The PDK used here is ASAP7 with modified .lib files: the timing, capacitance and power values were changed, while the .lef, .gds and wire RC files are unchanged. All results below are for the modified .lib, and differ from what the original PDK gives.

$ cat src/rtl/reg_file_pkg.sv
// rtl/reg_file_pkg.sv - shared types and default sizes for the parametrised register file
package reg_file_pkg;

    typedef enum logic {
        ST_CLEAR = 1'b0,
        ST_RUN   = 1'b1
    } state_t;

    localparam int DATA_W_DEF = 32;
    localparam int ADDR_W_DEF = 5;

endpackage

$ cat src/rtl/reg_file_clear_fsm.sv
// rtl/reg_file_clear_fsm.sv - sequential clear engine: walks every entry writing zero
module reg_file_clear_fsm
    import reg_file_pkg::*;
#(
    parameter int ADDR_W = ADDR_W_DEF
) (
    input  logic              clk,
    input  logic              rst_n,
    input  logic              clr_req,
    output logic              busy,
    output logic              clr_we,
    output logic [ADDR_W-1:0] clr_addr
);

    localparam logic [ADDR_W-1:0] LAST_IDX = '1;

    state_t            r_state;
    state_t            w_state_nxt;
    logic [ADDR_W-1:0] r_clr_idx;
    logic [ADDR_W-1:0] w_clr_idx_nxt;

    always_ff @(posedge clk or negedge rst_n) begin
        if (!rst_n) begin
            r_state   <= ST_CLEAR;
            r_clr_idx <= '0;
        end else begin
            r_state   <= w_state_nxt;
            r_clr_idx <= w_clr_idx_nxt;
        end
    end

    // clr_req is only honoured in RUN; a clear in progress never restarts
    always_comb begin
        w_state_nxt   = r_state;
        w_clr_idx_nxt = '0;
        case (r_state)
            ST_CLEAR: begin
                w_clr_idx_nxt = r_clr_idx + ADDR_W'(1);
                if (r_clr_idx == LAST_IDX) begin
                    w_state_nxt   = ST_RUN;
                    w_clr_idx_nxt = '0;
                end
            end
            ST_RUN: begin
                if (clr_req) begin
                    w_state_nxt = ST_CLEAR;
                end
            end
            default: begin
                w_state_nxt = ST_CLEAR;
            end
        endcase
    end

    always_comb begin
        busy     = (r_state == ST_CLEAR);
        clr_we   = (r_state == ST_CLEAR);
        clr_addr = r_clr_idx;
    end

endmodule

$ cat src/rtl/reg_file_param.sv
// rtl/reg_file_param.sv - 2-read/1-write register file with bypass, zero register and clear engine
module reg_file_param
    import reg_file_pkg::*;
#(
    parameter int DATA_W   = DATA_W_DEF,
    parameter int ADDR_W   = ADDR_W_DEF,
    parameter int BYPASS   = 1,
    parameter int ZERO_REG = 1
) (
    input  logic              clk,
    input  logic              rst_n,
    input  logic              clr_req,
    input  logic              wr_en,
    input  logic [ADDR_W-1:0] wr_addr,
    input  logic [DATA_W-1:0] wr_data,
    input  logic [ADDR_W-1:0] rd_addr1,
    input  logic [ADDR_W-1:0] rd_addr2,
    output logic [DATA_W-1:0] rd_data1,
    output logic [DATA_W-1:0] rd_data2,
    output logic              busy,
    output logic              wr_drop
);

    localparam int DEPTH = 2 ** ADDR_W;

    logic [DATA_W-1:0] r_mem [DEPTH];
    logic              r_wr_drop;

    logic              w_busy;
    logic              w_clr_we;
    logic [ADDR_W-1:0] w_clr_addr;
    logic              w_wr_zero;
    logic              w_wr_ok;
    logic [ADDR_W-1:0] w_rd_addr [2];
    logic [DATA_W-1:0] w_rd_data [2];

    reg_file_clear_fsm #(
        .ADDR_W (ADDR_W)
    ) u_clear_fsm (
        .clk      (clk),
        .rst_n    (rst_n),
        .clr_req  (clr_req),
        .busy     (w_busy),
        .clr_we   (w_clr_we),
        .clr_addr (w_clr_addr)
    );

    // w_wr_ok is the single notion of "this write lands", shared by storage and bypass
    assign w_wr_zero = (ZERO_REG != 0) && (wr_addr == '0);
    assign w_wr_ok   = wr_en && !w_busy && !w_wr_zero;

    // Storage is deliberately not reset; the clear engine zeroes it after every reset
    always_ff @(posedge clk) begin
        if (w_clr_we) begin
            r_mem[w_clr_addr] <= '0;
        end else if (w_wr_ok) begin
            r_mem[wr_addr] <= wr_data;
        end
    end

    always_ff @(posedge clk or negedge rst_n) begin
        if (!rst_n) begin
            r_wr_drop <= 1'b0;
        end else begin
            r_wr_drop <= w_busy && wr_en;
        end
    end

    assign w_rd_addr[0] = rd_addr1;
    assign w_rd_addr[1] = rd_addr2;

    always_comb begin
        for (int p = 0; p < 2; p++) begin
            w_rd_data[p] = r_mem[w_rd_addr[p]];
            if (w_busy) begin
                w_rd_data[p] = '0;
            end else if ((ZERO_REG != 0) && (w_rd_addr[p] == '0)) begin
                w_rd_data[p] = '0;
            end else if ((BYPASS != 0) && w_wr_ok && (wr_addr == w_rd_addr[p])) begin
                w_rd_data[p] = wr_data;
            end
        end
    end

    assign rd_data1 = w_rd_data[0];
    assign rd_data2 = w_rd_data[1];
    assign busy     = w_busy;
    assign wr_drop  = r_wr_drop;

endmodule
$ cat config.mk
export PLATFORM = asap7
export DESIGN_NAME = reg_file_param
export DESIGN_NICKNAME = d
export VERILOG_FILES = /design/src/rtl/reg_file_pkg.sv /design/src/rtl/reg_file_clear_fsm.sv /design/src/rtl/reg_file_param.sv
export SDC_FILE = /design/constraint.sdc
export NUM_CORES = 1
export LEC_CHECK = 0
export BUFFER_PORTS_ARGS = -buffer_cell BUFx2_ASAP7_75t_R
export CAP_MARGIN = 20
export CORE_MARGIN = 1.5
export CORE_UTILIZATION = 60
export CORNER = WC
export DETAILED_ROUTE_END_ITERATION = 10
export HOLD_SLACK_MARGIN = 10.0
export PLACE_DENSITY_LB_ADDON = 0.15
export SLEW_MARGIN = 20
export SYNTH_ARGS = -nofsm -noshare
export SYNTH_HDL_FRONTEND = slang
export SYNTH_HIERARCHICAL = 1
export SYNTH_MINIMUM_KEEP_SIZE = 0
export SYNTH_SLANG_ARGS = --single-unit
export WC_NLDM_LIB_FILES = /design/modified/asap7sc7p5t_AO_RVT_SS_nldm_211120.lib /design/modified/asap7sc7p5t_INVBUF_RVT_SS_nldm_220122.lib /design/modified/asap7sc7p5t_OA_RVT_SS_nldm_211120.lib /design/modified/asap7sc7p5t_SIMPLE_RVT_SS_nldm_211120.lib /design/modified/asap7sc7p5t_SEQ_RVT_SS_nldm_220123.lib
$ cat constraint.sdc
# times in ps, capacitances in fF
create_clock -name clk -period 2730 [get_ports clk]
set_clock_uncertainty 20 [all_clocks]
set_input_delay 546 -clock clk [delete_from_list [all_inputs] [get_ports clk]]
set_output_delay 546 -clock clk [all_outputs]
set_load 0.5 [all_outputs]
$ cat asap7_excerpts/config.mk
# Some lines of asap7/config.mk
# The design's config.mk overrides what is set with ?=.
export DONT_USE_CELLS          = *x1p*_ASAP7* *xp*_ASAP7*
export DONT_USE_CELLS          += SDF* ICG*
export IO_PLACER_H             ?= M4
export IO_PLACER_V             ?= M5
export MIN_ROUTING_LAYER       ?= M2
export MIN_CLK_ROUTING_LAYER   ?= M4
export MAX_ROUTING_LAYER       ?= M7
$ cat asap7_excerpts/tech.lef
# Some lines of asap7/lef/asap7_tech_1x_201209.lef
LAYER M1
  TYPE ROUTING ;
  DIRECTION VERTICAL ;
  PITCH 0.036 ;
  WIDTH 0.018 ;
END M1
LAYER M2
  TYPE ROUTING ;
  DIRECTION HORIZONTAL ;
  WIDTH 0.018 ;
  PITCH 0.045 0.036 ;
END M2
LAYER M3
  TYPE ROUTING ;
  DIRECTION VERTICAL ;
  PITCH 0.036 ;
  WIDTH 0.018 ;
END M3
LAYER M4
  TYPE ROUTING ;
  DIRECTION HORIZONTAL ;
  PITCH 0.048 ;
  WIDTH 0.024 ;
END M4
LAYER M5
  TYPE ROUTING ;
  DIRECTION VERTICAL ;
  PITCH 0.048 ;
  WIDTH 0.024 ;
END M5
LAYER M6
  TYPE ROUTING ;
  DIRECTION HORIZONTAL ;
  PITCH 0.064 ;
  WIDTH 0.032 ;
END M6
LAYER M7
  TYPE ROUTING ;
  DIRECTION VERTICAL ;
  PITCH 0.064 ;
  WIDTH 0.032 ;
  TYPE ROUTING ;
  DIRECTION VERTICAL ;
END M7
# Some lines of asap7/lef/asap7sc7p5t_28_R_1x_220121a.lef
SITE asap7sc7p5t
  CLASS CORE ;
  SIZE 0.054 BY 0.270 ;
END asap7sc7p5t
$ cat asap7_excerpts/setRC.tcl
# Some lines of asap7/setRC.tcl
# kohm/um and fF/um, for estimates until the routed wires are extracted.
set_layer_rc -layer M2 -resistance 4.62311E-02 -capacitance 1.84542E-01
set_layer_rc -layer M3 -resistance 3.63251E-02 -capacitance 1.53955E-01
set_layer_rc -layer M4 -resistance 2.03083E-02 -capacitance 1.89434E-01
set_layer_rc -layer M5 -resistance 1.93005E-02 -capacitance 1.71593E-01
set_layer_rc -layer M6 -resistance 1.18619E-02 -capacitance 1.76146E-01
set_layer_rc -layer M7 -resistance 1.25311E-02 -capacitance 1.47030E-01
set_wire_rc -signal -resistance 3.23151E-02 -capacitance 1.73323E-01
set_wire_rc -clock -resistance 5.13971E-02 -capacitance 1.44549E-01
$ cat asap7_excerpts/modified/cells.lib
/* modified .lib: these are not the original PDK's values */
/* Excerpt of the modified library that the flow read. Cells: for some kinds of gate, the type with
   the most instances after synthesis of the first run. It also covers part of the worst setup path
   after layout of the first run. Some of that path's arcs have their delay table, with only the
   index points near the path's slews and loads. Where several tables fit an arc's edges, the
   slowest sets its delay; tables that set no delay on this path are left out. Further tables are
   examples, with their first few index points only. All files have the units and conditions of the
   first. Other cells, attributes and tables are omitted. */
/* /design/modified/asap7sc7p5t_AO_RVT_SS_nldm_211120.lib (modified) */
library (asap7sc7p5t_AO_RVT_SS_nldm_211120) {
  delay_model : table_lookup;
  capacitive_load_unit (1,ff);
  leakage_power_unit : "1pW";
  time_unit : "1ps";
  voltage_unit : "1V";
  nom_voltage : 0.63;
  lu_table_template (delay_template_7x7_x1) {
    variable_1 : input_net_transition;
    variable_2 : total_output_net_capacitance;
  }
  cell (AO21x1_ASAP7_75t_R) {
    area : 0.08748;
    leakage_power () {
      value : 1467.92;
    }
    pin (Y) {
      direction : output;
      function : "(A1 * A2) + (B)";
    }
    pin (A1) {
      direction : input;
      capacitance : 0.617407;
    }
    pin (A2) {
      direction : input;
      capacitance : 0.633902;
    }
    pin (B) {
      direction : input;
      capacitance : 0.634969;
    }
  }
  cell (AO32x1_ASAP7_75t_R) {
    area : 0.11664;
    pin (Y) {
      direction : output;
      function : "(A1 * A2 * A3) + (B1 * B2)";
      timing () {
        related_pin : "B1";
        timing_sense : positive_unate;
        timing_type : combinational;
        when : "(A1 * A2 * !A3 * B2)";
        cell_fall (delay_template_7x7_x1) {
          index_1 ("40, 80, 160");
          index_2 ("0.72, 1.44");
          values ( \
            "57.1756, 62.9071", \
            "69.3612, 75.2614", \
            "86.7294, 92.9698" \
          );
        }
      }
    }
    pin (A1) {
      direction : input;
      capacitance : 0.560374;
    }
    pin (A2) {
      direction : input;
      capacitance : 0.459425;
    }
    pin (A3) {
      direction : input;
      capacitance : 0.517385;
    }
    pin (B1) {
      direction : input;
      capacitance : 0.49847;
    }
    pin (B2) {
      direction : input;
      capacitance : 0.447713;
    }
  }
}
/* /design/modified/asap7sc7p5t_INVBUF_RVT_SS_nldm_220122.lib (modified) */
library (asap7sc7p5t_INVBUF_RVT_SS_nldm_211120) {
  lu_table_template (delay_template_7x7_x1) {
    variable_1 : input_net_transition;
    variable_2 : total_output_net_capacitance;
  }
  cell (BUFx2_ASAP7_75t_R) {
    area : 0.0729;
    leakage_power () {
      value : 1131.54;
    }
    pin (Y) {
      direction : output;
      function : "A";
      timing () {
        related_pin : "A";
        timing_sense : positive_unate;
        timing_type : combinational;
        cell_rise (delay_template_7x7_x1) {
          index_1 ("160, 320");
          index_2 ("2.88, 5.76");
          values ( \
            "86.7188, 99.5627", \
            "112.28, 125.893" \
          );
        }
        cell_fall (delay_template_7x7_x1) {
          index_1 ("20, 40");
          index_2 ("1.44, 2.88");
          values ( \
            "42.8459, 48.8891", \
            "51.986, 58.0391" \
          );
        }
      }
    }
    pin (A) {
      direction : input;
      capacitance : 0.754685;
    }
  }
  cell (BUFx4f_ASAP7_75t_R) {
    area : 0.11664;
    pin (Y) {
      direction : output;
      function : "A";
      timing () {
        related_pin : "A";
        timing_sense : positive_unate;
        timing_type : combinational;
        cell_rise (delay_template_7x7_x1) {
          index_1 ("40, 80, 160");
          index_2 ("2.88, 5.76, 11.52");
          values ( \
            "46.0776, 52.8914, 65.3358", \
            "58.4776, 65.5152, 78.1472", \
            "75.9416, 83.3741, 96.2304" \
          );
        }
      }
    }
    pin (A) {
      direction : input;
      capacitance : 1.41343;
    }
  }
  cell (BUFx5_ASAP7_75t_R) {
    area : 0.11664;
    pin (Y) {
      direction : output;
      function : "A";
      timing () {
        related_pin : "A";
        timing_sense : positive_unate;
        timing_type : combinational;
        cell_rise (delay_template_7x7_x1) {
          index_1 ("20, 40, 80, 160, 320");
          index_2 ("5.76, 11.52, 23.04, 46.08, 92.16");
          values ( \
            "50.4988, 61.0572, 81.0723, 120.057, 197.466", \
            "59.9699, 70.6848, 90.4233, 129.557, 206.863", \
            "76.0276, 86.906, 106.858, 145.725, 222.955", \
            "98.4185, 109.738, 129.798, 168.756, 246.18", \
            "128.854, 141.051, 161.829, 200.875, 278.018" \
          );
        }
      }
    }
    pin (A) {
      direction : input;
      capacitance : 0.875396;
    }
  }
  cell (INVx1_ASAP7_75t_R) {
    area : 0.04374;
    leakage_power () {
      value : 636.442;
    }
    pin (Y) {
      direction : output;
      function : "!A";
      timing () {
        related_pin : "A";
        timing_sense : negative_unate;
        timing_type : combinational;
        cell_rise (delay_template_7x7_x1) {
          index_1 ("5, 10, 20");
          index_2 ("0.72, 1.44");
          values ( \
            "14.3079, 21.0576", \
            "16.8559, 23.6521", \
            "21.9024, 28.8415" \
          );
        }
      }
    }
    pin (A) {
      direction : input;
      capacitance : 0.613492;
    }
  }
}
/* /design/modified/asap7sc7p5t_OA_RVT_SS_nldm_211120.lib (modified) */
library (asap7sc7p5t_OA_RVT_SS_nldm_211120) {
  lu_table_template (delay_template_7x7_x1) {
    variable_1 : input_net_transition;
    variable_2 : total_output_net_capacitance;
  }
  power_lut_template (power_template_7x7_x1) {
    variable_1 : input_transition_time;
    variable_2 : total_output_net_capacitance;
  }
  cell (OA21x2_ASAP7_75t_R) {
    area : 0.10206;
    leakage_power () {
      value : 1272.8;
    }
    pin (Y) {
      direction : output;
      function : "(A1 * B) + (A2 * B)";
      internal_power () {
        related_pin : "B";
        when : "(!A1 * A2)";
        rise_power (power_template_7x7_x1) {
          index_1 ("5, 10, 20");
          index_2 ("1.44, 2.88");
          values ( \
            "0.117006, 0.122146", \
            "0.115369, 0.120328", \
            "0.112604, 0.117094" \
          );
        }
      }
    }
    pin (A1) {
      direction : input;
      capacitance : 0.692557;
    }
    pin (A2) {
      direction : input;
      capacitance : 0.732947;
    }
    pin (B) {
      direction : input;
      capacitance : 0.717671;
    }
  }
  cell (OA33x2_ASAP7_75t_R) {
    area : 0.1458;
    pin (Y) {
      direction : output;
      function : "(A1 * B1) + (A1 * B2) + (A1 * B3) + (A2 * B1) + (A2 * B2) + (A2 * B3) + (A3 * B1) + (A3 * B2) + (A3 * B3)";
      timing () {
        related_pin : "A2";
        timing_sense : positive_unate;
        timing_type : combinational;
        when : "(!A1 * !A3 * B1 * !B2 * !B3)";
        cell_fall (delay_template_7x7_x1) {
          index_1 ("20, 40");
          index_2 ("1.44, 2.88, 5.76");
          values ( \
            "95.7778, 106.547, 123.198", \
            "102.463, 113.235, 129.869" \
          );
        }
      }
    }
    pin (A1) {
      direction : input;
      capacitance : 0.641885;
    }
    pin (A2) {
      direction : input;
      capacitance : 0.603832;
    }
    pin (A3) {
      direction : input;
      capacitance : 0.68715;
    }
    pin (B1) {
      direction : input;
      capacitance : 0.684901;
    }
    pin (B2) {
      direction : input;
      capacitance : 0.658269;
    }
    pin (B3) {
      direction : input;
      capacitance : 0.733427;
    }
  }
}
/* /design/modified/asap7sc7p5t_SIMPLE_RVT_SS_nldm_211120.lib (modified) */
library (asap7sc7p5t_SIMPLE_RVT_SS_nldm_211120) {
  lu_table_template (delay_template_7x7_x1) {
    variable_1 : input_net_transition;
    variable_2 : total_output_net_capacitance;
  }
  power_lut_template (power_template_7x7_x1) {
    variable_1 : input_transition_time;
    variable_2 : total_output_net_capacitance;
  }
  cell (AND2x2_ASAP7_75t_R) {
    area : 0.08748;
    leakage_power () {
      value : 2122.95;
    }
    pin (Y) {
      direction : output;
      function : "(A * B)";
      timing () {
        related_pin : "A";
        timing_sense : positive_unate;
        timing_type : combinational;
        cell_rise (delay_template_7x7_x1) {
          index_1 ("5, 10, 20");
          index_2 ("1.44, 2.88, 5.76");
          values ( \
            "48.447, 58.1612, 75.2708", \
            "50.8884, 60.5978, 77.7193", \
            "55.3734, 65.0525, 82.1687" \
          );
        }
      }
    }
    pin (A) {
      direction : input;
      capacitance : 0.57727;
    }
    pin (B) {
      direction : input;
      capacitance : 0.632601;
    }
  }
  cell (NAND2x1_ASAP7_75t_R) {
    area : 0.08748;
    leakage_power () {
      value : 1091.29;
    }
    pin (Y) {
      direction : output;
      function : "(!A) + (!B)";
      timing () {
        related_pin : "B";
        timing_sense : negative_unate;
        timing_type : combinational;
        cell_fall (delay_template_7x7_x1) {
          index_1 ("40, 80");
          index_2 ("0.72, 1.44");
          values ( \
            "25.9046, 33.3108", \
            "33.1598, 43.3193" \
          );
        }
      }
      internal_power () {
        related_pin : "B";
        rise_power (power_template_7x7_x1) {
          index_1 ("5, 10, 20");
          index_2 ("0.72, 1.44, 2.88");
          values ( \
            "0.142447, 0.146903, 0.150144", \
            "0.136597, 0.142176, 0.14604", \
            "0.132054, 0.135063, 0.140697" \
          );
        }
      }
    }
    pin (A) {
      direction : input;
      capacitance : 0.943397;
    }
    pin (B) {
      direction : input;
      capacitance : 0.942933;
    }
  }
  cell (NOR2x1_ASAP7_75t_R) {
    area : 0.08748;
    leakage_power () {
      value : 1447.21;
    }
    pin (Y) {
      direction : output;
      function : "(!A * !B)";
      timing () {
        related_pin : "A";
        timing_sense : negative_unate;
        timing_type : combinational;
        cell_rise (delay_template_7x7_x1) {
          index_1 ("5, 10, 20");
          index_2 ("0.72, 1.44, 2.88");
          values ( \
            "19.662, 26.2187, 39.1888", \
            "21.9633, 28.5686, 41.592", \
            "25.9471, 32.6017, 45.7044" \
          );
        }
      }
    }
    pin (A) {
      direction : input;
      capacitance : 1.05303;
    }
    pin (B) {
      direction : input;
      capacitance : 1.07033;
    }
  }
  cell (OR3x1_ASAP7_75t_R) {
    area : 0.08748;
    leakage_power () {
      value : 636.922;
    }
    pin (Y) {
      direction : output;
      function : "(A) + (B) + (C)";
      timing () {
        related_pin : "A";
        timing_sense : positive_unate;
        timing_type : combinational;
        cell_rise (delay_template_7x7_x1) {
          index_1 ("5, 10, 20");
          index_2 ("0.72, 1.44");
          values ( \
            "28.4912, 35.709", \
            "31.0741, 38.3274", \
            "36.2251, 43.4399" \
          );
        }
      }
    }
    pin (A) {
      direction : input;
      capacitance : 0.807293;
    }
    pin (B) {
      direction : input;
      capacitance : 0.751027;
    }
    pin (C) {
      direction : input;
      capacitance : 0.751793;
    }
  }
  cell (TIEHIx1_ASAP7_75t_R) {
    area : 0.04374;
    leakage_power () {
      value : 0.56426;
    }
    pin (H) {
      direction : output;
      function : "1";
    }
  }
  cell (XNOR2x2_ASAP7_75t_R) {
    area : 0.16038;
    leakage_power () {
      value : 3443.96;
    }
    pin (Y) {
      direction : output;
      function : "(A * B) + (!A * !B)";
      timing () {
        related_pin : "A";
        timing_sense : positive_unate;
        timing_type : combinational;
        when : "B";
        cell_rise (delay_template_7x7_x1) {
          index_1 ("5, 10");
          index_2 ("1.44, 2.88");
          values ( \
            "38.9933, 46.1896", \
            "40.6116, 47.8104" \
          );
        }
      }
    }
    pin (A) {
      direction : input;
      capacitance : 0.884147;
    }
    pin (B) {
      direction : input;
      capacitance : 0.841615;
    }
  }
}
/* /design/modified/asap7sc7p5t_SEQ_RVT_SS_nldm_220123.lib (modified) */
library (asap7sc7p5t_SEQ_RVT_SS_nldm_220123) {
  lu_table_template (delay_template_7x7) {
    variable_1 : input_net_transition;
    variable_2 : total_output_net_capacitance;
  }
  power_lut_template (passive_power_template_7x1) {
    variable_1 : input_transition_time;
  }
  cell (DFFHQNx1_ASAP7_75t_R) {
    area : 0.2916;
    leakage_power () {
      value : 3116.76;
    }
    pin (QN) {
      direction : output;
      function : "IQN";
      timing () {
        related_pin : "CLK";
        timing_sense : non_unate;
        timing_type : rising_edge;
        cell_rise (delay_template_7x7) {
          index_1 ("5, 10");
          index_2 ("0.72, 1.44");
          values ( \
            "100.585, 111.741", \
            "103.223, 114.371" \
          );
        }
      }
    }
    pin (CLK) {
      direction : input;
      capacitance : 0.594029;
      internal_power () {
        when : "(!D * !QN)";
        fall_power (passive_power_template_7x1) {
          index_1 ("5, 10");
          values ( \
            "0.437763, 0.435723" \
          );
        }
      }
    }
    pin (D) {
      direction : input;
      capacitance : 0.697886;
    }
    ff (IQN,IQNN) {
      clocked_on : "CLK";
      next_state : "!D";
    }
  }
}
Results with the modified .lib:
**Word-level counts from Yosys, hierarchy flattened**

Memories as Yosys holds them, arrays and structs flattened.
Cells that the tools add are included.

- Register bits: 7
- RAM bits: 1,024
- Input port bits: 51
- Output and inout bits: 66
- Memories kept: 1

Memories:

| name | words | width | rd ports | clocked after memory_dff | write ports | line | RTL |
|---|---|---|---|---|---|---|---|
| r_mem | 32 | 32 | 2 | 0 | 1 | reg_file_param.sv:26 | `logic [DATA_W-1:0] r_mem [DEPTH];` |

- Add/sub/neg operators: 1
- Eq/ne operators: 3
- Mux-type cells: 18
- Bitwise gates (word level): 1
- Reductions and logical operators: 10

Operator list:

| kind | count |
|---|---|
| $mux 32 | 7 |
| $reduce_or 32->1 | 1 |
| $logic_not 5->1 | 3 |
| $mux 5 | 3 |
| $eq 5x5->1 | 2 |
| $mux 1 | 7 |
| $add 5x1->5 const B | 1 |
| $eq 5x5->1 const B | 1 |
| $logic_and 1x1->1 | 5 |
| $pmux 1 s2 | 1 |
| $logic_not 1->1 | 1 |
| $not 1->1 | 1 |

**Logic depth before layout (Yosys ltp)**

Gate-level depths: netlist of the first run.

- Depth in word-level cells: 8
- Gate-level depth with buffers: 11

**Cells and area by module**

The synthesis of the first run kept the hierarchy.

Modules (own cells, without submodules):

| module | times used | cells an instance | area an instance (sq um) | sequential area each (sq um) |
|---|---|---|---|---|
| reg_file_param | 1 | 7,251 | 867.262 | 298.977 |
| reg_file_clear_fsm | 1 | 26 | 4.068 | 2.274 |

**Worst setup path before layout of the first run**

OpenSTA, ideal clock, no wires.

- Path type: in2out
- Start: input port rd_addr2[1]
- End: output port rd_data2[24]
- Arrival: 1,217.7 ps
- Data required time: 2,164.0 ps
- Slack: 946.3 ps
- Stages: 9
- Path buffers: 3
- Cells stage by stage: BUFx2 INVx1 AND2x2 BUFx2 BUFx2 AOI22x1 AND3x1 OA33x2 AO32x1

- Longest elaborated chain between the ends: 5

Ends and longest elaborated chain:

| what | line | RTL |
|---|---|---|
| from (decl) | reg_file_param.sv:17 | `input logic [ADDR_W-1:0] rd_addr2,` |
| branches (longest 3 deep; another with $mem_v2 32x32) | - |  |
| $mux 32 (*) | reg_file_param.sv:77 | `end else if ((ZERO_REG != 0) && (w_rd_addr[p] == '0)) begin` |
| $mux 32 (*) | reg_file_param.sv:75 | `if (w_busy) begin` |
| to (decl) | reg_file_param.sv:19 | `output logic [DATA_W-1:0] rd_data2,` |

Every way passes the cells marked *.

**Final worst setup path of the first run**

- Start: input port rd_addr2[1]
- End: output port rd_data2[8]

Same word-level chain as after synthesis.

**Cells and area after synthesis of the first run, for the excerpt's cell types**

Cells by type:

| library cell | count | area (sq um) |
|---|---|---|
| NAND2x1 | 1,274 | 111.450 |
| DFFHQNx1 | 1,024 | 298.598 |
| OA21x2 | 805 | 82.158 |
| AO21x1 | 755 | 66.047 |
| BUFx2 | 594 | 43.303 |
| NOR2x1 | 528 | 46.189 |
| INVx1 | 500 | 21.870 |
| AND2x2 | 306 | 26.769 |
| OR3x1 | 164 | 14.347 |
| AO32x1 | 53 | 6.182 |
| OA33x2 | 52 | 7.582 |
| XNOR2x2 | 10 | 1.604 |
| BUFx5 | 2 | 0.233 |
| TIEHIx1 | 2 | 0.087 |
| types not in the excerpt (31) | 1,208 | 144.911 |
| total | 7,277 | 871.330 |

**Slew, load and delay along the final worst setup path of the first run**

With extracted wires. A load is pins plus wire; the timer also models wire resistance, so a delay can differ from the table's value at that load.

- Path type: in2out
- Input arrival: 546.0 ps

Arcs:

| library cell | timing arc | edge in and out | wire delay to the input (ps) | input slew (ps) | load capacitance (fF) | arc delay (ps) |
|---|---|---|---|---|---|---|
| BUFx8 | A -> Y | rise -> rise | 0.1 | 0.3 | 44.25 | 68.6 |
| BUFx3 | A -> Y | rise -> rise | 9.7 | 134.1 | 35.63 | 162.9 |
| BUFx5 | A -> Y | rise -> rise | 6.1 | 243.2 | 51.58 | 176.9 |
| BUFx2 | A -> Y | rise -> rise | 43.6 | 259.7 | 4.34 | 109.3 |
| BUFx4f | A -> Y | rise -> rise | 0.3 | 57.0 | 11.29 | 69.3 |
| BUFx5 | A -> Y | rise -> rise | 2.1 | 63.4 | 11.35 | 79.1 |
| NAND2x1 | B -> Y | rise -> fall | 1.7 | 56.2 | 0.74 | 29.1 |
| OA211x2 | B -> Y | fall -> fall | 0.1 | 34.6 | 0.87 | 89.2 |
| OA21x2 | A2 -> Y | fall -> fall | 0.1 | 40.4 | 0.98 | 66.4 |
| OA33x2 | A2 -> Y | fall -> fall | 0.1 | 27.7 | 2.39 | 105.3 |
| AO32x1 | B1 -> Y | fall -> fall | 0.6 | 47.7 | 0.97 | 61.4 |
| BUFx2 | A -> Y | fall -> fall | 0.1 | 26.2 | 0.81 | 43.0 |

- Arrival: 1,671.0 ps
- Data required time: 2,164.0 ps
- Slack: 493.0 ps

Results with the modified .lib:
==> results of run 1 <==
[critical path, cell delays in order]
cell	delay, ps
BUFx8	69
BUFx3	163
BUFx5	177
BUFx2	109
BUFx4f	69
BUFx5	79
NAND2x1	29
OA211x2	89
OA21x2	66
OA33x2	105
AO32x1	61
BUFx2	43
[cell usage in the layout (no fill, tap or decap), types with 5 or more instances in the layout]
master	n
NAND2x1	1274
AND3x1	145
INVx4	16
OA21x2	805
BUFx3	58
AO221x1	100
BUFx16f	47
AOI221x1	11
OA33x2	52
DFFHQNx1	1024
OR3x1	164
OR2x2	18
INVx3	6
BUFx5	78
AO21x2	5
OAI21x1	10
TIEHIx1	7
AND2x2	306
OR4x1	24
AOI22x1	117
BUFx8	21
BUFx2	194
BUFx4f	25
OA211x2	604
BUFx12	5
AO32x1	53
DFFASRHQNx1	7
BUFx6f	46
XNOR2x2	10
INVx1	500
NOR2x1	528
BUFx10	10
OR4x2	5
BUFx12f	6
AO21x1	755
[cells by family (layout without fill, tap and decap cells)]
group / after synthesis / after routing
XOR/XNOR: 12 / 12
AND/OR/NAND/NOR: 2478 / 2478
other: 2 / 7
flip-flops: 1031 / 1031
buffers and inverters: 1225 / 1030
AO/OA/AOI/OAI: 2529 / 2529
[metrics by stage]
stage | util, % | area [um^2] | hold WS, ps | worst slack, ps
after floorplan | - | 872 | 103 | 946
after global placement | 59.2 | 852 | 106 | 563
after detailed placement | 59.7 | 859 | 106 | 559
after CTS | 61.1 | 880 | 108 | 558
after global routing | 62.0 | 892 | 109 | 492
final | 62.0 | 892 | 107 | 493
[power by group through the flow]
stage,combinational (mW),sequential (mW),clock [mW]
final,0.817,0.839,0.247
after global routing,0.848,0.851,0.256
after CTS,0.803,0.839,0.246
after detailed placement,0.799,0.854,0
after global placement,0.790,0.853,0
after floorplan,0.727,0.838,0
[path summary, 6_finish.rpt]
check / start / end / slack (ps) / cells after the start
min in group asynchronous: rst_n / wr_drop / 262 / 1
max in group asynchronous: rst_n / u_clear_fsm/clr_addr[0] / 2374 / 1
worst max register to register: u_clear_fsm/r_state / r_mem[31][17] / 1179 / 11
worst min-delay path: r_mem[0][14] / r_mem[0][14] / 107 / 1
worst min register to register: r_mem[0][14] / r_mem[0][14] / 107 / 1
worst max-delay path: rd_addr2[1] / rd_data2[8] / 493 / 12
[cells in the mapped netlist (3+ instances only)]
cell type,number
OA211x2,604
OA33x2,52
OA21x2,805
NAND2x1,1274
XNOR2x2,10
AOI221x1,11
BUFx2,594
AO22x1,4
AOI22x1,117
INVx1,500
BUFx3,99
OAI21x1,10
OR3x1,164
AO21x1,755
OR4x2,5
AND3x1,145
OR4x1,24
AO32x1,53
AO211x2,4
AND2x2,306
BUFx12f,9
OA221x2,3
AND5x1,4
NOR2x1,528
AO21x2,5
DFFHQNx1,1024
AND4x1,4
BUFx6f,16
OR2x2,18
DFFASRHQNx1,7
AO221x1,104
INVx2,3
[layer usage]
metal | up-vias | wire length [um] | global-route usage (%)
M7 | - | 13 | 0.0913
M6 | 4 | 25 | 0
M5 | 18 | 654 | 2.76
M4 | 534 | 4130 | 4.71
M3 | 5856 | 12100 | 34.7
M2 | 37231 | 8170 | 39.7
M1 | 24330 | - | -
[layout make-up]
class | instances | area [um^2] | share of cell area (%)
Clock buffer | 59 | 17.0 | 1.91
Clock inverter | 30 | 3.30 | 0.369
Inverter | 503 | 22.4 | 2.51
Multi-Input combinational cell | 5019 | 491 | 55.0
Sequential cell | 1031 | 301 | 33.8
Tap cell | 351 | 10.2 | 1.15
Tie cell | 7 | 0.306 | 0.0343
Timing Repair Buffer | 438 | 46.5 | 5.21
[state kept, by name, indices dropped and copies added, names as in the netlist]
register	cells
u_clear_fsm/clr_addr	5
r_mem	1024
u_clear_fsm/r_state	1
wr_drop	1
==> out/results.tsv, run 1 <==
metric	value	unit
#FFs+latches synth	1031	
CTS Root Buffer Type	BUFx8	
adder-cell share of the synthesized area	0	%
Internal	1.19	mW
Placed Instances	7277	
drt first pass iters	5	
cts hold-fix bufs	0	
IO Port Bufs	116	
synthesized area per cell	0.120	um^2
first-pass GRT wire length	35.2	mm
kind of critical path	in -> out	
GR Overflow Total	0	
# Post-CTS Setup Buffers	0	
Hold Fails Final Rpt	0	
register area share after synthesis	34.6	%
Setup-failing EPs final	0	
via count	67973	
Hold WC Path Type	reg -> reg	
WL final	25.0	mm
RSZ-0062 raised after global routing	no	
Mapped Cells	7277	
Warnings, synthesis	33	
total clock sinks	1031	
post-route DRC violation count	0	
Layout Nets	7100	
antenna viol nets, final	0	
post-DR wirelength/cell	3.37	um
vias in the first global route	56245	
setup TNS	0	ps
switching portion of total power	36.8	%
clock network fraction of total power	13.0	%
IO Count	117	
worst skew pair latency	242	ps
clock-pin slew on the worst setup and hold paths	44	ps
Mapped Area	871	um^2
Final period util	81.9	%
Core ar.	1440	um^2
die height	41.1	um
area leader, netlist	DFFHQNx1	
Post-Layout Cell Count	7438	
status	finished, final reports clean	
layout cell share with drive strength beyond 1	33.2	%
H-tree depth	2	
filler instances	7539	
CP endpoint kind	primary output	
post-CTS sizing	0	
top post-synthesis cells by area	DFFHQNx1 34%, NAND2x1 13%, OA21x2 9.4%, OA211x2 8.1%, AO21x1 7.6%	
P&R area growth vs syn	2.35	%
worst-path fanout max	55	
TritonCTS Buffers	49	
CTS tree	built	
initial core utilization	60.5	%
Simple-Gate Fraction of Synth Area	25.0	%
ys flop type	DFFHQNx1	
die width	41.1	um
NetSw	0.701	mW
full die area	1690	um^2
fraction of registers with async set/reset	0.679	%
Leakage Power	8570	nW
Power Density	2130	nW/um^2
GR Util All Layers	16.9	%
post-DP HPWL	15.7	mm
Max Buffers Root-to-Sink	3	
largest net degree at the start of global routing	98	
fmax	447	MHz
worst-margin pin slew	273	ps
initial DRC count	1905	
Tmin final	2237	ps
xor-xnor portion of the synthesized cell area	0.223	%
Rows	140	
Data arrival, critical path	1671	ps
complex-gate fraction of the synthesized area	31.1	%
Critical Path RT	2164	ps
DR vias/cell	9.14	
post-synthesis cell type count	45	
Final Max Slew Viols	0	
critical path startpoint category	primary input	
area share of the largest cell type after synthesis	34.3	%
Max VDD drop	1.09	mV
RePlAce Congestion	0.610	
Power, Total	1.90	mW
main combinational cell family by area after synthesis	compound AO/OA/AOI/OAI gates	
Slew HR	14.7	%
diodes inserted	0	
Comb power frac	42.9	%
Sequential Power Share	44.1	%
max-cap violations	0	
Power figures use the tool's default switching activity.
==> run 2, diff against run 1 <==
--- a/config.mk
+++ b/config.mk
@@ -8,7 +8,7 @@
 export BUFFER_PORTS_ARGS = -buffer_cell BUFx2_ASAP7_75t_R
 export CAP_MARGIN = 20
 export CORE_MARGIN = 1.5
-export CORE_UTILIZATION = 60
+export CORE_UTILIZATION = 57
 export CORNER = WC
 export DETAILED_ROUTE_END_ITERATION = 10
 export HOLD_SLACK_MARGIN = 10.0
==> constraint.sdc (replaced) <==
# times in ps, capacitances in fF
create_clock -name clk -period 1956 [get_ports clk]
set_clock_uncertainty 20 [all_clocks]
set_input_delay 391.2 -clock clk [delete_from_list [all_inputs] [get_ports clk]]
set_output_delay 391.2 -clock clk [all_outputs]
set_load 0.5 [all_outputs]
Results with the modified .lib:
==> run 2 against run 1 <==
Net effect:
- sequential power up 39%
- largest power group unchanged
- critical path type is now reg -> out
- wire length grew 0.88%
- first-iteration DRC count grew 4.1%
- sequential cell count is the same
- clock power is 40% higher
- register-to-register slack worse by 610 ps
- combinational power increased by 40%
- critical path depth shrank 3
==> out/results.tsv, run 2 (synthesis results as in run 1) <==
metric	value	unit
switching portion of total power	36.9	%
H-tree depth	2	
largest net degree at the start of global routing	97	
Internal	1.67	mW
Max VDD drop	1.07	mV
RSZ-0062 raised after global routing	no	
post-CTS sizing	0	
Comb power frac	42.9	%
Crit path top cell by count	BUFx2	
Placed Instances	7248	
Reg2Reg Launch Point	u_clear_fsm/r_state	
cts hold-fix bufs	0	
post-route DRC violation count	0	
Max Buffers Root-to-Sink	3	
M2 Wirelength	8.59	mm
cell breakdown of the critical path	BUFx3 -> INVx2 -> AND3x1 -> NAND2x1 -> AND2x2 -> BUFx2 -> OA211x2 -> OR2x2 -> BUFx2	
pre-CTS WS	207	ps
status	finished, final reports clean	
clock-pin slew on the worst setup and hold paths	43	ps
via count	67991	
Critical Path RT	1545	ps
IO Port Bufs	116	
CP delay by family, top	simple AND/OR/NAND/NOR gates	
Post-Layout Cell Count	7376	
Leakage Power	8490	nW
die width	42.1	um
commonest non-fill, non-tap cells in the layout	1274 x NAND2x1, 1024 x DFFHQNx1, 805 x OA21x2, 755 x AO21x1, 604 x OA211x2	
WL final	25.3	mm
R2R depth	9	
GR Overflow Total	0	
slowest CP cell	AND3x1	
diodes inserted	0	
Hold WC Path Type	in -> async	
worst-margin pin slew	287	ps
critical path startpoint category	register	
Power Density	2990	nW/um^2
GR Util All Layers	16.4	%
Final period util	92.5	%
die height	42.1	um
full die area	1770	um^2
first-pass GRT wire length	35.4	mm
initial DRC count	1983	
layout cell share with drive strength beyond 1	32.6	%
TritonCTS Buffers	49	
Setup crit start	u_clear_fsm/r_state	
CTS tree	built	
Critical Path Stages	9	
DR vias/cell	9.22	
CP endpoint kind	primary output	
Core ar.	1520	um^2
max-cap violations	0	
Final Max Slew Viols	0	
NetSw	0.978	mW
fmax	553	MHz
drt first pass iters	5	
DR WL M3	11.9	mm
post-DP HPWL	15.0	mm
initial core utilization	57.4	%
worst-path fanout max	34	
setup TNS	0	ps
routed wl M4	4.25	mm
Largest register FFs	1024	
Hold Fails Final Rpt	0	
CTS Root Buffer Type	BUFx8	
Power, Total	2.65	mW
clock network fraction of total power	13.1	%
Layout Nets	7030	
IO Count	117	
worst setup margin	147	ps
RePlAce Congestion	0.595	
Biggest register	r_mem	
Sequential Power Share	44.1	%
vias in the first global route	55842	
Setup-failing EPs final	0	
Rows	144	
Worst path max stage delay	205	ps
kind of critical path	reg -> out	
Slew HR	10.4	%
total clock sinks	1031	
worst skew pair latency	240	ps
antenna viol nets, final	0	
Tmin final	1809	ps
commonest non-fill, non-tap cell in the layout	NAND2x1	
post-DR wirelength/cell	3.42	um
buffers plus inverters on the worst setup path	4	
Data arrival, critical path	1398	ps
# Post-CTS Setup Buffers	0	
P&R area growth vs syn	1.92	%
-- run 2: cell count changes in the layout (fill, tap and decap cells not counted), moves of 5 or more --
cell / previous run / this run
BUFx10: 10 / 26
BUFx24: 4 / 9
BUFx5: 78 / 59
INVx1: 500 / 494
BUFx3: 58 / 38
BUFx6f: 46 / 24
BUFx8: 21 / 16
BUFx2: 194 / 188
BUFx4f: 25 / 5
-- run 2: area by class of cell --
type	instances	area, um^2
Clock buffer	57	16.4
Clock inverter	30	4.53
Fill cell	8058	630
Inverter	503	22.4
Multi-Input combinational cell	5019	491
Sequential cell	1031	301
Tap cell	361	10.5
Tie cell	7	0.306
Timing Repair Buffer	368	41.8
-- run 2: layer usage --
metal	global-route usage, %	up-vias	part of all wire (%)
M4	4.41	414	17
M6	0.0245	0	0.040
M2	40.1	37538	34
M3	33.0	5833	47
M1	-	24189	-
M5	2.36	17	2.0
M7	0	-	0
-- run 2: through the flow --
stage	area (um^2)	util, %	hold WS [ps]
floorplan	872	-	103
global placement	855	56.3	107
detailed placement	857	56.5	106
CTS	878	57.9	97.5
global route	888	58.5	95.4
finish	888	58.5	106
-- run 2: worst paths after layout --
kind / endpoint / slack, ps
max in group asynchronous: u_clear_fsm/clr_addr[0] / 1752
hold / removal: wr_drop / 106
setup / recovery: rd_data2[21] / 147
min in group clk: r_mem[0][27] / 108
setup reg to reg: r_mem[29][11] / 570
hold reg to reg: r_mem[0][27] / 108
-- run 2: power groups by stage --
stage / registers (mW) / logic [mW] / clock network [mW]
after detailed placement: 1.19 / 1.11 / 0
after global placement: 1.19 / 1.10 / 0
final: 1.17 / 1.14 / 0.346
after floorplan: 1.17 / 1.01 / 0
after CTS: 1.17 / 1.12 / 0.345
after global routing: 1.19 / 1.18 / 0.359
